`src/rtl/program_loader_pkg.sv`:
```
// Shared types and constants for the instruction-memory program loader.
package loader_pkg;

    localparam int DEF_ADDR_W         = 8;
    localparam int DEF_MAX_LEN        = 255;
    localparam int DEF_TIMEOUT_CYCLES = 1024;

    localparam logic [7:0] SYNC_BYTE = 8'hA5;

    localparam logic [2:0] ST_IDLE = 3'd0;
    localparam logic [2:0] ST_LEN  = 3'd1;
    localparam logic [2:0] ST_DATA = 3'd2;
    localparam logic [2:0] ST_CSUM = 3'd3;
    localparam logic [2:0] ST_DONE = 3'd4;
    localparam logic [2:0] ST_ERR  = 3'd5;

    typedef enum logic [2:0] {
        IDLE = ST_IDLE,
        LEN  = ST_LEN,
        DATA = ST_DATA,
        CSUM = ST_CSUM,
        DONE = ST_DONE,
        ERR  = ST_ERR
    } loader_state_t;

endpackage

```
`src/rtl/program_loader_if.sv`:
```
// Byte-stream input and instruction-memory write port of the program loader.
interface program_loader_if #(
    parameter int ADDR_W = 8
);
    logic [7:0]        in_data;
    logic              in_valid;
    logic              in_ready;
    logic              ins_write;
    logic [ADDR_W-1:0] ins_addr;
    logic [7:0]        instruction_write_data;

    modport master (
        output in_data, in_valid,
        input  in_ready, ins_write, ins_addr, instruction_write_data
    );

    modport slave (
        input  in_data, in_valid,
        output in_ready, ins_write, ins_addr, instruction_write_data
    );
endinterface

```
`src/rtl/program_loader_timeout_counter.sv`:
```
// Inter-byte watchdog: expires after CYCLES consecutive enabled cycles without a clear.
module loader_timeout_counter #(
    parameter int CYCLES = 1024
) (
    input  logic clk,
    input  logic reset,
    input  logic clear,
    input  logic enable,
    output logic expired
);
    localparam int W = (CYCLES > 2) ? $clog2(CYCLES) : 1;

    logic [W-1:0] count_q;
    logic [W-1:0] count_d;

    assign expired = enable && !clear && (count_q == W'(CYCLES - 1));

    always_comb begin
        count_d = count_q + 1'b1;
        if (clear || !enable || expired) begin
            count_d = '0;
        end
    end

    always_ff @(posedge clk) begin
        if (reset) begin
            count_q <= '0;
        end else begin
            count_q <= count_d;
        end
    end
endmodule

```
`src/rtl/program_loader.sv`:
```
// Framed byte-stream loader (SYNC, LEN, payload, CSUM) that writes instruction memory
// and holds the CPU in reset until the checksum verifies. Optional LOADER_TIMEOUT_EN.
module program_loader
    import loader_pkg::*;
#(
    parameter int ADDR_W         = DEF_ADDR_W,
    parameter int MAX_LEN        = DEF_MAX_LEN,
    parameter int TIMEOUT_CYCLES = DEF_TIMEOUT_CYCLES
) (
    input  logic             clk,
    input  logic             reset,
    program_loader_if.slave  bus,
    output logic             cpu_reset,
    output logic             load_done,
    output logic             load_err
);
    loader_state_t     state_q, state_d;
    logic              ready_en_q, ready_en_d;
    logic              cpu_reset_q, cpu_reset_d;
    logic              ins_write_q, ins_write_d;
    logic [ADDR_W-1:0] ins_addr_q, ins_addr_d;
    logic [7:0]        wdata_q, wdata_d;
    logic [ADDR_W-1:0] addr_q, addr_d;
    logic [7:0]        remaining_q, remaining_d;
    logic [7:0]        sum_q, sum_d;
    logic              load_done_q, load_done_d;
    logic              load_err_q, load_err_d;

    logic in_ready;
    logic accept;
    logic receiving;
    logic timeout_expired;

    assign receiving = (state_q == LEN) || (state_q == DATA) || (state_q == CSUM);
    assign in_ready  = ready_en_q && (receiving || state_q == IDLE);
    assign accept    = bus.in_valid && in_ready;

`ifdef LOADER_TIMEOUT_EN
    loader_timeout_counter #(
        .CYCLES (TIMEOUT_CYCLES)
    ) u_timeout (
        .clk     (clk),
        .reset   (reset),
        .clear   (accept),
        .enable  (receiving),
        .expired (timeout_expired)
    );
`else
    // No watchdog: the loader waits indefinitely for the next byte.
    assign timeout_expired = (TIMEOUT_CYCLES < 0);
`endif

    always_comb begin
        state_d     = state_q;
        ready_en_d  = 1'b1;
        cpu_reset_d = cpu_reset_q;
        ins_write_d = 1'b0;
        ins_addr_d  = ins_addr_q;
        wdata_d     = wdata_q;
        addr_d      = addr_q;
        remaining_d = remaining_q;
        sum_d       = sum_q;

        case (state_q)
            IDLE: begin
                if (accept && bus.in_data == SYNC_BYTE) begin
                    state_d     = LEN;
                    cpu_reset_d = 1'b1;
                end
            end
            LEN: begin
                if (accept) begin
                    sum_d = '0;
                    if (int'(bus.in_data) > MAX_LEN) begin
                        state_d = ERR;
                    end else if (bus.in_data == 8'd0) begin
                        state_d = CSUM;
                    end else begin
                        state_d     = DATA;
                        remaining_d = bus.in_data;
                        addr_d      = '0;
                    end
                end
            end
            DATA: begin
                if (accept) begin
                    ins_write_d = 1'b1;
                    ins_addr_d  = addr_q;
                    wdata_d     = bus.in_data;
                    addr_d      = addr_q + 1'b1;
                    sum_d       = sum_q + bus.in_data;
                    remaining_d = remaining_q - 1'b1;
                    if (remaining_q == 8'd1) begin
                        state_d = CSUM;
                    end
                end
            end
            CSUM: begin
                if (accept) begin
                    state_d = (bus.in_data == sum_q) ? DONE : ERR;
                end
            end
            DONE:    state_d = IDLE;
            ERR:     state_d = IDLE;
            default: state_d = IDLE;
        endcase

        if (timeout_expired) begin
            state_d = ERR;
        end

        // The CPU is released on the same edge that enters DONE.
        if (state_d == DONE) begin
            cpu_reset_d = 1'b0;
        end
        load_done_d = (state_d == DONE);
        load_err_d  = (state_d == ERR);
    end

    always_ff @(posedge clk) begin
        if (reset) begin
            state_q     <= IDLE;
            ready_en_q  <= 1'b0;
            cpu_reset_q <= 1'b1;
            ins_write_q <= 1'b0;
            ins_addr_q  <= '0;
            wdata_q     <= '0;
            addr_q      <= '0;
            remaining_q <= '0;
            sum_q       <= '0;
            load_done_q <= 1'b0;
            load_err_q  <= 1'b0;
        end else begin
            state_q     <= state_d;
            ready_en_q  <= ready_en_d;
            cpu_reset_q <= cpu_reset_d;
            ins_write_q <= ins_write_d;
            ins_addr_q  <= ins_addr_d;
            wdata_q     <= wdata_d;
            addr_q      <= addr_d;
            remaining_q <= remaining_d;
            sum_q       <= sum_d;
            load_done_q <= load_done_d;
            load_err_q  <= load_err_d;
        end
    end

    assign bus.in_ready               = in_ready;
    assign bus.ins_write              = ins_write_q;
    assign bus.ins_addr               = ins_addr_q;
    assign bus.instruction_write_data = wdata_q;
    assign cpu_reset                  = cpu_reset_q;
    assign load_done                  = load_done_q;
    assign load_err                   = load_err_q;
endmodule

```
`src/flat_wrapper.sv`:
```
// flat-port wrapper written by rule: the top's interface ports become plain ports
module program_loader_flat import loader_pkg::*;
#(
    parameter int ADDR_W         = DEF_ADDR_W,
    parameter int MAX_LEN        = DEF_MAX_LEN,
    parameter int TIMEOUT_CYCLES = DEF_TIMEOUT_CYCLES
)
  (clk, reset, cpu_reset, load_done, load_err, bus_in_data, bus_in_valid, bus_in_ready, bus_ins_write, bus_ins_addr, bus_instruction_write_data);
  program_loader_if #(.ADDR_W(ADDR_W)) bus_i ();
  input  logic clk;
  input  logic reset;
  output logic cpu_reset;
  output logic load_done;
  output logic load_err;
  input wire logic [$bits(bus_i.in_data)-1:0] bus_in_data;
  input wire logic [$bits(bus_i.in_valid)-1:0] bus_in_valid;
  output wire logic [$bits(bus_i.in_ready)-1:0] bus_in_ready;
  output wire logic [$bits(bus_i.ins_write)-1:0] bus_ins_write;
  output wire logic [$bits(bus_i.ins_addr)-1:0] bus_ins_addr;
  output wire logic [$bits(bus_i.instruction_write_data)-1:0] bus_instruction_write_data;
  assign bus_i.in_data = bus_in_data;
  assign bus_i.in_valid = bus_in_valid;
  assign bus_in_ready = bus_i.in_ready;
  assign bus_ins_write = bus_i.ins_write;
  assign bus_ins_addr = bus_i.ins_addr;
  assign bus_instruction_write_data = bus_i.instruction_write_data;
  program_loader #(.ADDR_W(ADDR_W), .MAX_LEN(MAX_LEN), .TIMEOUT_CYCLES(TIMEOUT_CYCLES)) u_core (.clk(clk), .reset(reset), .bus(bus_i), .cpu_reset(cpu_reset), .load_done(load_done), .load_err(load_err));
endmodule
```
`config.mk`:
```
export PLATFORM = asap7
export DESIGN_NAME = program_loader_flat
export DESIGN_NICKNAME = d
export VERILOG_FILES = /design/src/rtl/program_loader_pkg.sv /design/src/rtl/program_loader_if.sv /design/src/rtl/program_loader_timeout_counter.sv /design/src/rtl/program_loader.sv /design/src/flat_wrapper.sv
export SDC_FILE = /design/constraint.sdc
export NUM_CORES = 1
export LEC_CHECK = 0
export BUFFER_PORTS_ARGS = -buffer_cell BUFx2_ASAP7_75t_R
export CORE_UTILIZATION = 40
export CORNER = BC
export CTS_CLUSTER_SIZE = 12
export DETAILED_ROUTE_END_ITERATION = 8
export PLACE_DENSITY = 0.68
export SKIP_LAST_GASP = 1
export SYNTH_ARGS = -nofsm -noshare
export SYNTH_HDL_FRONTEND = slang
export SYNTH_SLANG_ARGS = --single-unit
```
`constraint.sdc`:
```
# times in ps, capacitances in fF
create_clock -name clk -period 450 [get_ports clk]
set_clock_uncertainty 20 [all_clocks]
set_input_delay 22.5 -clock clk [delete_from_list [all_inputs] [get_ports clk]]
set_output_delay 22.5 -clock clk [all_outputs]
set_load 10 [all_outputs]
```
* After elaboration in Yosys (flattened, before gate mapping)
Cells that the tools add are included.
** Operators by class
- $lt $le $gt $ge :: 0
- Shift-type cells :: 0
- Multipliers :: 0
- Bitwise operators :: 1
- Equal/unequal tests :: 11
- Add/subtract/negate cells :: 3
- Mux-type cells :: 24
- Reduce and logical (&&, ||, !) cells :: 16
- Divide/modulo/power cells :: 0
** Operators with widths (count)
- $mux 8 :: 8
- $pmux 8 s2 :: 3
- $mux 3 :: 5
- $pmux 3 s4 :: 1
- $add 8x1->8 const B :: 1
- $add 8x8->8 :: 1
- $eq 8x1->1 const B :: 1
- $eq 8x8->1 :: 1
- $eq 8x8->1 const B :: 1
- $logic_not 8->1 :: 1
- $sub 8x1->8 const B :: 1
- $mux 1 :: 7
- $eq 3x2->1 const B :: 2
- $eq 3x3->1 const B :: 2
- $reduce_bool 2->1 :: 3
- $ne 2x1->1 const B :: 2
- $reduce_and 2->1 :: 2
- $reduce_and 4->1 :: 1
- $eq 3x1->1 const B :: 1
- $logic_and 1x1->1 :: 3
- $logic_not 3->1 :: 1
- $logic_or 1x1->1 :: 3
- $reduce_and 3->1 :: 1
- $ne 2x2->1 const B :: 1
- other kinds (2) :: 2
** Word-level totals
- Memories kept :: 0
- Word-level logic and storage cells :: 66
- Latch bits :: 0
- ROM bits :: 0
- Input bits :: 11
- Output and inout port bits :: 21
- Bits in registers :: 48
- Memory bits (writable) :: 0

* Depth between registers and ports, before layout
Gate-level depths: netlist (run 1).
- Depth in word-level cells :: 12
- Gate-level depth with buffers :: 9
- Depth with buffers taken out :: 9

* Worst setup path before layout (run 1)
OpenSTA, ideal clock, no wires.
- Path kind :: reg2reg
- Start :: register u_core.state_q[0]
- End :: register u_core.addr_q[7]
- Cell stages (with the launch flop) :: 9
- Required time :: 415.0 ps
- Path buffers :: 1
- Library setup time :: 15.0 ps
- Arrival :: 244.7 ps
- Period minus slack after synthesis :: 279.7 ps
- Slack :: 170.3 ps
- Path through :: DFFHQNx1 XOR2x1 AND4x1 BUFx6f OAI21x1 OR5x1 OR4x1 XOR2x2 AND2x2
** Between the ends
- Cells in the longest elaborated chain, start to end :: 8
- Elaborated cells on any way between the ends :: 15
- Those cells by class :: eq/ne: 6; mux: 1; reduce/logical: 8
** RTL lines
- start: declaration :: RTL line program_loader.sv:17 : loader_state_t state_q, state_d;
- start signal: assignment :: RTL line program_loader.sv:134 : state_q <= state_d;
- $eq 3x1->1 or $eq 3x2->1 (tied branches) :: RTL line program_loader.sv:34, program_loader.sv:64
- $logic_or 1x1->1 (2 in series) :: RTL line program_loader.sv:34 : assign receiving = (state_q == LEN) || (state_q == DATA) || (state_q == CSUM);
- $logic_or 1x1->1 :: RTL line program_loader.sv:35 : assign in_ready = ready_en_q && (receiving || state_q == IDLE);
- $logic_and 1x1->1 :: RTL line program_loader.sv:35
- $logic_and 1x1->1 :: RTL line program_loader.sv:36 : assign accept = bus.in_valid && in_ready;
- $ne 2x1->1 (no source line)
- $reduce_and 4->1 (no source line)
- end signal: assignment :: RTL line program_loader.sv:140 : addr_q <= addr_d;
- end: declaration :: RTL line program_loader.sv:23 : logic [ADDR_W-1:0] addr_q, addr_d;
Several ways; a longest one is shown, not always the timed one.
A chain may end at the register's enable or synchronous reset.

* Final worst setup path (run 1)
Ends and elaborated chain as after synthesis.

==> results of run 1 <==
[per-stage QoR]
stage	cells	area (µm²)	hold WS, ps
after detailed placement	393	41.4	26.3
after CTS	413	43.3	1.54
after global placement	393	41.4	26.1
after floorplan	306	38.2	8.07
after global routing	413	43.3	1.77
final	413	43.3	3.56
[layout make-up]
type	instances	area, µm²
Clock buffer	6	0.802
Inverter	45	1.97
Fill cell	478	48.6
Sequential cell	48	14.0
Timing Repair Buffer	44	3.22
Clock inverter	2	0.190
Tap cell	70	2.04
Multi-Input combinational cell	198	21.1
[kinds of logic after synthesis]
group                      Yosys count  synth area share, %
DFF                                 48                 36.6
buffers and inverters               60                 8.21
xor gates and xnor gates            17                 7.18
AOI/OAI and AO/OA                   76                 22.1
and+or+nand+nor                     99                 23.6
adders and majority gates            6                 2.25
[worst min-delay path, stage by stage]
cell	delay (ps)
BUFx2	19
AOI21x1	9
OA22x2	12
NOR2x1	5
BUFx2	12
[power by group]
group / total (mW) / leakage (nW) / switching [mW] / internal (mW)
sequential: 0.160 / 7.87 / 0.000121 / 0.160
combinational: 0.0207 / 20.8 / 0.0123 / 0.00837
clock: 0.108 / 0.821 / 0.0593 / 0.0487
total: 0.289 / 29.5 / 0.0717 / 0.217
[flip-flops by register name, indices dropped and copies added, names as in the netlist]
name,count
u_core.ready_en_q,1
u_core.remaining_q,8
u_core.cpu_reset,1
u_core.load_err,1
u_core.addr_q,8
u_core.bus.instruction_write_data,8
u_core.state_q,3
u_core.sum_q,8
u_core.load_done,1
u_core.bus.ins_addr,8
u_core.bus.ins_write,1
[worst paths after layout]
kind / from / endpoint / cells after the start
worst max-delay path: u_core.state_q[0] / u_core.addr_q[7] / 7
worst min-delay path: bus_in_data[1] / u_core.remaining_q[1] / 5
worst max register to register: u_core.state_q[0] / u_core.addr_q[7] / 7
worst min register to register: u_core.addr_q[0] / u_core.bus.ins_addr[0] / 1
[cells in the final DEF (no fill, tap or decap), types with 2 or more instances in the layout]
cell      synthesis  routed
OA21x2           22      22
AND2x2           18      18
INVx1            45      45
OAI21x1           4       4
AND4x1            6       6
OAI22x1           3       3
XNOR2x2           5       5
AOI21x1           9       9
BUFx2            14      48
OR5x1             2       2
OR4x1             6       6
AO22x1            2       2
MAJx2             5       5
OR2x2             2       2
OR3x1            13      13
NAND2x1          20      20
OA211x2          18      18
NOR2x1           12      12
AO32x1            4       4
DFFHQNx1         48      48
OA22x2            2       2
AO21x1           11      11
AND5x1            4       4
AND3x1           16      16
XOR2x2           11      11
[synthesized netlist by cell type (all sizes together)]
cell,count
OA21,22
AND3,16
OAI21,4
OR4,6
AO22,2
DFFHQN,48
OR3,13
FA,1
OR2,2
AND4,6
AOI21,9
AO21,11
XNOR2,5
XOR2,12
MAJ,5
OA22,2
AO32,4
OR5,2
OA222,1
OAI22,3
NOR2,12
BUF,15
AND2,18
INV,45
OA211,18
NAND2,20
AND5,4
[layer usage]
metal | wire (µm) | vias to the layer above | global-route usage, %
M2 | 303 | 1520 | 15.7
M4 | 58 | 18 | 2.02
M6 | 0 | 0 | 0
M3 | 316 | 130 | 11.4
M5 | 17 | 0 | 1.66
M1 | - | 1114 | -
M7 | 0 | - | 0
==> impl_metrics.tcl, run 1 <==
set metrics [dict create \
    syn_avg_cell_area_um2 0.125 \
    antenna_left 0 \
    tightest_slew_ps 159 \
    grt_pass1_vias 2498 \
    cts_resized 0 \
    maxSlewHeadroom_pct 50.2 \
    worstSetupPathType "reg2reg" \
    htree_levels 2 \
    synth_seq_cells 48 \
    cap_violations 0 \
    end_kind "register" \
    hold_violations 0 \
    grt_max_degree 36 \
    path_buf_inv 0 \
    period_needed_ps 319 \
    synth_seq_area_share_pct 36.6 \
    p_total_mw 0.289 \
    io-pin-count 32 \
    synthTopCellsByArea "DFFHQNx1 37%, OA21x2 5.9%, OA211x2 5.5%, INVx1 5.2%, XOR2x2 4.6%" \
    overflow 0 \
    postCtsSetupBuffers 0 \
    numCtsBuffers 5 \
    syn2layout_area_growth_pct 13.3 \
    drtIter0Drc 88 \
    die_y_um 11.8 \
    path_cells "XOR2x1 -> AND4x1 -> OAI21x1 -> OR5x1 -> OR4x1 -> XOR2x2 -> AND2x2" \
    drive_gt1_share_pct 39.7 \
    slowest_stage "DFFHQNx1" \
    synth_top_cell_by_area "DFFHQNx1" \
    insertion_delay_ps 44 \
    leakagePower_nw 29.5 \
    drc 0 \
    post-route-period-util_pct 70.8 \
    via_count 2782 \
    rsz0062_at_grt "no" \
    postCtsHoldBufs 12 \
    timing.fmax_ghz 3.14 \
    regToRegSetupSlack_ps 131 \
    cp_top_family "simple AND/OR/NAND/NOR gates" \
    gp_congestion 0.539 \
    status "complete, no violations" \
    finalSetupViolCount 0 \
    synth_warnings 1 \
    critPathMaxFanout 10 \
    track_usage_pct 6.29 \
    clkSinkCount 48 \
    portBuffers 31 \
    netlist_instances 306 \
    hold_path_class "in2reg" \
    dieArea_um2 139 \
    critPathLaunchType "register" \
    avgViaCountPerCell 6.74 \
    synth_top_area_share_pct 36.6 \
    syn_area_um2 38.2 \
    tns_ps 0 \
    cp.required_ps 466 \
    fin_ws_ps 131 \
    core-area_um2 91.9 \
    routedWlPerCell_um 1.68 \
    cts_tree "built" \
    first_pass_iters 4 \
    final_nets 354 \
    max-clock-path-buffers 2 \
    initial_core_util_pct 41.6 \
    vdd_drop_max_uv 2380 \
    cts.reportedPaths.clkPinSlew_ps 36 \
    root_buffer "BUFx2" \
    routed_wl_um 695 \
    n_antenna_cell 0 \
    slew_viol_final 0 \
    mappedNetlistNets 318 \
    core.rowCount 35 \
    dpl.hpwl_um 501 \
    grt_pass1_wl_mm 1.14 \
    die_w_um 11.8 \
    critPathArrivalTime_ps 334 \
    fin_util_pct 47.1 \
    dp_slack_ps 136 \
    powerDensity_nw_per_um2 6670 \
    ys_types 29 \
    slowest_delay_ps 59 \
]
Note: power is estimated with default switching activity, not from simulation.
==> run 2, diff against run 1 <==
Settings changed: ABC_AREA set to 1.
Clock period 450 ps to 300 ps, I/O delays scaled along.
==> impl_metrics.tcl, run 2 <==
set metrics [dict create \
    maxSlewHeadroom_pct 74.5 \
    multi_input_area_um2 22.5 \
    p_sw_mw 0.109 \
    power_switching_share_pct 25.0 \
    hold_path_class "in2reg" \
    insertion_delay_ps 43 \
    antenna_left 0 \
    layout_common_cells "64 x BUFx2, 59 x INVx1, 48 x DFFHQNx1" \
    r2r-end "u_core.remaining_q[5]" \
    syn2layout_area_growth_pct 16.7 \
    final_nets 409 \
    synth_top_area_share_pct 34.5 \
    dieArea_um2 146 \
    worstSetupPathType "reg2reg" \
    status "complete, no violations" \
    max-clock-path-buffers 2 \
    synth_seq_area_share_pct 34.5 \
    crit_path_start "u_core.state_q[2]" \
    core.rowCount 36 \
    layout_commonest_cell "BUFx2" \
    critPathMaxFanout 9 \
    fin_cells 470 \
    initial_core_util_pct 41.8 \
    drive_gt1_share_pct 35.2 \
    vdd_drop_max_uv 3880 \
    gp_congestion 0.541 \
    root_buffer "BUFx2" \
    critPathLaunchType "register" \
    leakagePower_nw 31.6 \
    routedWlPerCell_um 1.64 \
    hold_violations 0 \
    ys_types 31 \
    syn_area_um2 40.6 \
    slew_viol_final 0 \
    n_antenna_cell 0 \
    yosysMostFrequentCell "INVx1" \
    cp.required_ps 316 \
    synthFlopType "DFFHQNx1" \
    core-area_um2 97.1 \
    overflow 0 \
    cts_tree "built" \
    htree_levels 2 \
    crit_end "u_core.remaining_q[5]" \
    end_kind "register" \
    grt_pass1_vias 2603 \
    period_needed_ps 266 \
    timing.fmax_ghz 3.75 \
    regToRegSetupSlack_ps 34 \
    synth_top_cell_by_area "DFFHQNx1" \
    die_y_um 12.1 \
    powerDensity_nw_per_um2 9210 \
    synth_seq_cells 48 \
    fillCellCount 494 \
    cts.reportedPaths.clkPinSlew_ps 35 \
    via_count 2866 \
    dp.cells 434 \
    io-pin-count 32 \
    synth_common_cells "59 x INVx1, 48 x DFFHQNx1, 34 x NOR2x1" \
    register_area_um2 14.0 \
    first_pass_iters 4 \
    p_comb_share_pct 9.1 \
    track_usage_pct 6.56 \
    grt_max_degree 18 \
    routed_wl_um 770 \
    drtIter0Drc 38 \
    numCtsBuffers 5 \
    grt_pass1_wl_mm 1.24 \
    p_int_mw 0.327 \
    tightest_slew_ps 81.6 \
    r2r_cells 11 \
    mappedNetlistNets 350 \
    portBuffers 31 \
    power_frac_seq_pct 55.1 \
    clkSinkCount 48 \
    drc 0 \
    critPathArrivalTime_ps 283 \
    syn_avg_cell_area_um2 0.120 \
    clock_power_share_pct 35.9 \
    dpl.hpwl_um 568 \
    die_w_um 12.1 \
    rsz0062_at_grt "no" \
    postCtsSetupBuffers 0 \
    synthTopCellsByArea "DFFHQNx1 35%, OA21x2 8.3%, AOI21x1 7.8%, NOR2x1 7.3%, NAND2x1 6.7%" \
    cap_violations 0 \
    avgViaCountPerCell 6.10 \
    async_flop_share_pct 0 \
    tns_ps 0 \
    netlist_instances 338 \
    rr_startpoint "u_core.state_q[2]" \
    synth_warnings 1 \
    post-route-period-util_pct 88.8 \
    finalSetupViolCount 0 \
]
[run 2: cell types whose count changed after synthesis, moves of 9 or more]
cell,previous run,this run
OAI21x1,4,16
XOR2x2,11,2
NAND2x1,20,31
OA21x2,22,33
NOR2x1,12,34
INVx1,45,59
AOI21x1,9,27
OA211x2,18,1
OR3x1,13,0
[run 2: what timing repair did]
| item | CTS | global route |
|---|---|---|
| hold buffers | 27 | 1 |
| hold endpoints to repair | 38 | 1 |
| gates resized for setup | 0 | 0 |
[run 2: stage by stage]
step | util (%) | setup slack (ps) | hold slack (ps) | power, mW | area (µm²)
4_1_cts | 48.7 | 35.2 | 0.212 | 0.437 | 47.3
5_1_grt | 48.8 | 25.4 | 0.594 | 0.445 | 47.4
3_3_place_gp | 45.7 | 57.6 | 16.1 | 0.283 | 44.4
2_1_floorplan | - | 62.7 | -2.66 | 0.275 | 40.6
6_report | 48.8 | 33.7 | 0.530 | 0.436 | 47.4
3_5_place_dp | 45.7 | 53.2 | 16.3 | 0.283 | 44.4
[run 2: cell type report]
cell class / instances / area share (%)
multi-input combinational: 213 / 47.5
sequential: 48 / 29.6
inverter: 63 / 6.03
timing repair buffer: 66 / 10.5
tap: 72 / 4.43
clock buffer: 7 / 1.75
clock inverter: 1 / 0.216
[run 2: power by group through the flow]
stage	sequential (mW)	combinational, mW	clock [mW]
2_1_floorplan	0.249	0.0260	0
3_3_place_gp	0.249	0.0331	0
3_5_place_dp	0.249	0.0331	0
4_1_cts	0.240	0.0393	0.157
5_1_grt	0.240	0.0413	0.164
6_report	0.240	0.0395	0.156
[run 2: how the worst min path moves through the flow]
stage / start / endpoint / slack, ps / depth (start not counted)
2_1_floorplan: bus_in_data[5] / u_core.remaining_q[5] / -3 / 2
3_3_place_gp: u_core.bus.ins_addr[4] / u_core.bus.ins_addr[4] / 16 / 1
3_5_place_dp: u_core.bus.ins_addr[4] / u_core.bus.ins_addr[4] / 16 / 1
4_1_cts: bus_in_data[0] / u_core.bus.instruction_write_data[0] / 0.2 / 4
5_1_grt: bus_in_data[2] / u_core.bus.instruction_write_data[2] / 0.6 / 4
6_report: bus_in_data[2] / u_core.remaining_q[2] / 0.5 / 5
[run 2: cell families (layout without fill, tap and decap cells)]
family	Yosys count	count (layout)	share of synthesized area [%]
AOI/OAI and AO/OA	89	89	24.2
xor gates and xnor gates	7	7	2.77
adders and majority gates	2	2	0.827
buffers and inverters	77	137	10.0
DFF	48	48	34.5
and+or+nand+nor	115	115	27.7
[run 2: critical path: stages (launching register included)]
cell,delay (ps)
DFFHQNx1,55
INVx2,11
NOR2x2,9
AND2x4,18
OA21x2,22
OAI21x1,32
NOR2x2,19
BUFx3,23
AOI22x1,8
BUFx2,16
AOI21x1,8
BUFx2,15
[run 2: routing by layer]
layer | up-vias | track usage (%) | wire length (µm)
M7 | - | 0 | 0
M6 | 0 | 0 | 0
M5 | 0 | 1.80 | 17
M4 | 16 | 1.66 | 66
M3 | 122 | 11.9 | 346
M2 | 1538 | 16.7 | 339
M1 | 1190 | - | -
==> run 3, diff against run 2 <==
Settings changed: CORE_UTILIZATION 40 to 59, PLACE_DENSITY 0.68 to 0.89.
==> impl_metrics.tcl, run 3 (synthesis results as in run 2) <==
set metrics [dict create \
    status "complete, no violations" \
    max-clock-path-buffers 2 \
    track_usage_pct 9.01 \
    slowest_stage "DFFHQNx1" \
    hold_path_class "in2reg" \
    n_antenna_cell 0 \
    tightest_slew_ps 80.0 \
    cts.reportedPaths.clkPinSlew_ps 35 \
    syn2layout_area_growth_pct 15.5 \
    first_pass_iters 3 \
    cap_violations 0 \
    whs_ps 1.12 \
    cts_tree "built" \
    initial_core_util_pct 60.6 \
    p_total_mw 0.441 \
    slew_viol_final 0 \
    power_switching_share_pct 25.6 \
    fin_cells 456 \
    hold_start "bus_in_data[6]" \
    end_kind "register" \
    dpl.hpwl_um 538 \
    vdd_drop_max_uv 3190 \
    dp.cells 420 \
    post-route-period-util_pct 89.8 \
    power_frac_seq_pct 54.4 \
    place_area_um2 43.8 \
    core.rowCount 30 \
    grt_pass1_wl_mm 1.27 \
    maxSlewHeadroom_pct 75.0 \
    drtIter0Drc 54 \
    routed_wl_um 773 \
    die_w_um 10.3 \
    hold_violations 0 \
    finalSetupViolCount 0 \
    crit_path_start "u_core.state_q[1]" \
    numCtsBuffers 5 \
    clkSinkCount 48 \
    critPathLaunchType "register" \
    slowest_delay_ps 48 \
    die_y_um 10.3 \
    critPathArrivalTime_ps 286 \
    cp_top_family "compound AO/OA/AOI/OAI gates" \
    postCtsHoldBufs 27 \
    overflow 0 \
    io-pin-count 32 \
    gp_congestion 0.583 \
    final_nets 407 \
    root_buffer "BUFx2" \
    grt_max_degree 18 \
    p_int_mw 0.328 \
    path_cells "INVx3 -> AND3x1 -> OA21x2 -> OAI21x1 -> NOR2x2 -> AOI21x1 -> BUFx2 -> AOI21x1 -> BUFx2" \
    dp_slack_ps 39.1 \
    via_count 2953 \
    powerDensity_nw_per_um2 9420 \
    worstSetupPathType "reg2reg" \
    path_buf_inv 3 \
    clock_power_share_pct 36.6 \
    drive_gt1_share_pct 34.8 \
    p_sw_mw 0.113 \
    period_needed_ps 269 \
    htree_levels 2 \
    p_comb_share_pct 9.0 \
    layout_common_cells "64 x BUFx2, 59 x INVx1, 48 x DFFHQNx1" \
    critPathMaxFanout 9 \
    leakagePower_nw 31.4 \
    antenna_left 0 \
    tns_ps 0 \
    core-area_um2 66.9 \
    cp.required_ps 316 \
    portBuffers 31 \
    rsz0062_at_grt "no" \
    grt_pass1_vias 2788 \
    routedWlPerCell_um 1.70 \
    dieArea_um2 106 \
    drc 0 \
    rr_startpoint "u_core.state_q[1]" \
    avgViaCountPerCell 6.48 \
    fin_util_pct 70.0 \
    timing.fmax_ghz 3.71 \
    postCtsSetupBuffers 0 \
    cts_resized 0 \
    design_area_um2 46.8 \
    fin_ws_ps 30.5 \
    insertion_delay_ps 44 \
    layout_commonest_cell "BUFx2" \
]
run 3: final timing paths:
kind                                                        endpoint  slack, ps  cells past startpoint
worst max-delay path                           u_core.remaining_q[7]         31                      9
worst min-delay path            u_core.bus.instruction_write_data[6]          1                      4
worst max register to register                 u_core.remaining_q[7]         31                      9
worst min register to register                u_core.bus.ins_addr[1]         18                      1
run 3: worst register-to-register path, delay by kind of cell, from the launching register on:
family                 cells  stage delay [ps]
AND/OR/NAND/NOR            2               70
AO/OA/AOI/OAI              4               82
flip-flops                 1               48
buffers and inverters      3               44
run 3: routing by layer:
metal	global-route usage (%)	wire, µm	share of wire, %	up-vias
M1	-	-	-	1186
M2	20.8	279	36	1549
M3	17.8	372	48	198
M4	2.99	105	14	20
M5	2.18	15	1.9	0
M6	0	0	0	0
M7	0	0	0	-
run 3: final cells by class:
cell class                 count  area [µm²]
clock buffer                   6       0.802
clock inverter                 2       0.190
fill                         313        20.1
inverter                      63        2.86
multi-input combinational    213        22.5
sequential                    48        14.0
tap                           60        1.75
timing repair buffer          64        4.74
run 3: power groups by stage:
stage	clock, mW	combinational, mW	sequential (mW)
detailed placement	0	0.0327	0.249
finish	0.161	0.0396	0.240
global placement	0	0.0324	0.249
floorplan	0	0.0260	0.249
CTS	0.161	0.0389	0.240
global route	0.167	0.0411	0.240
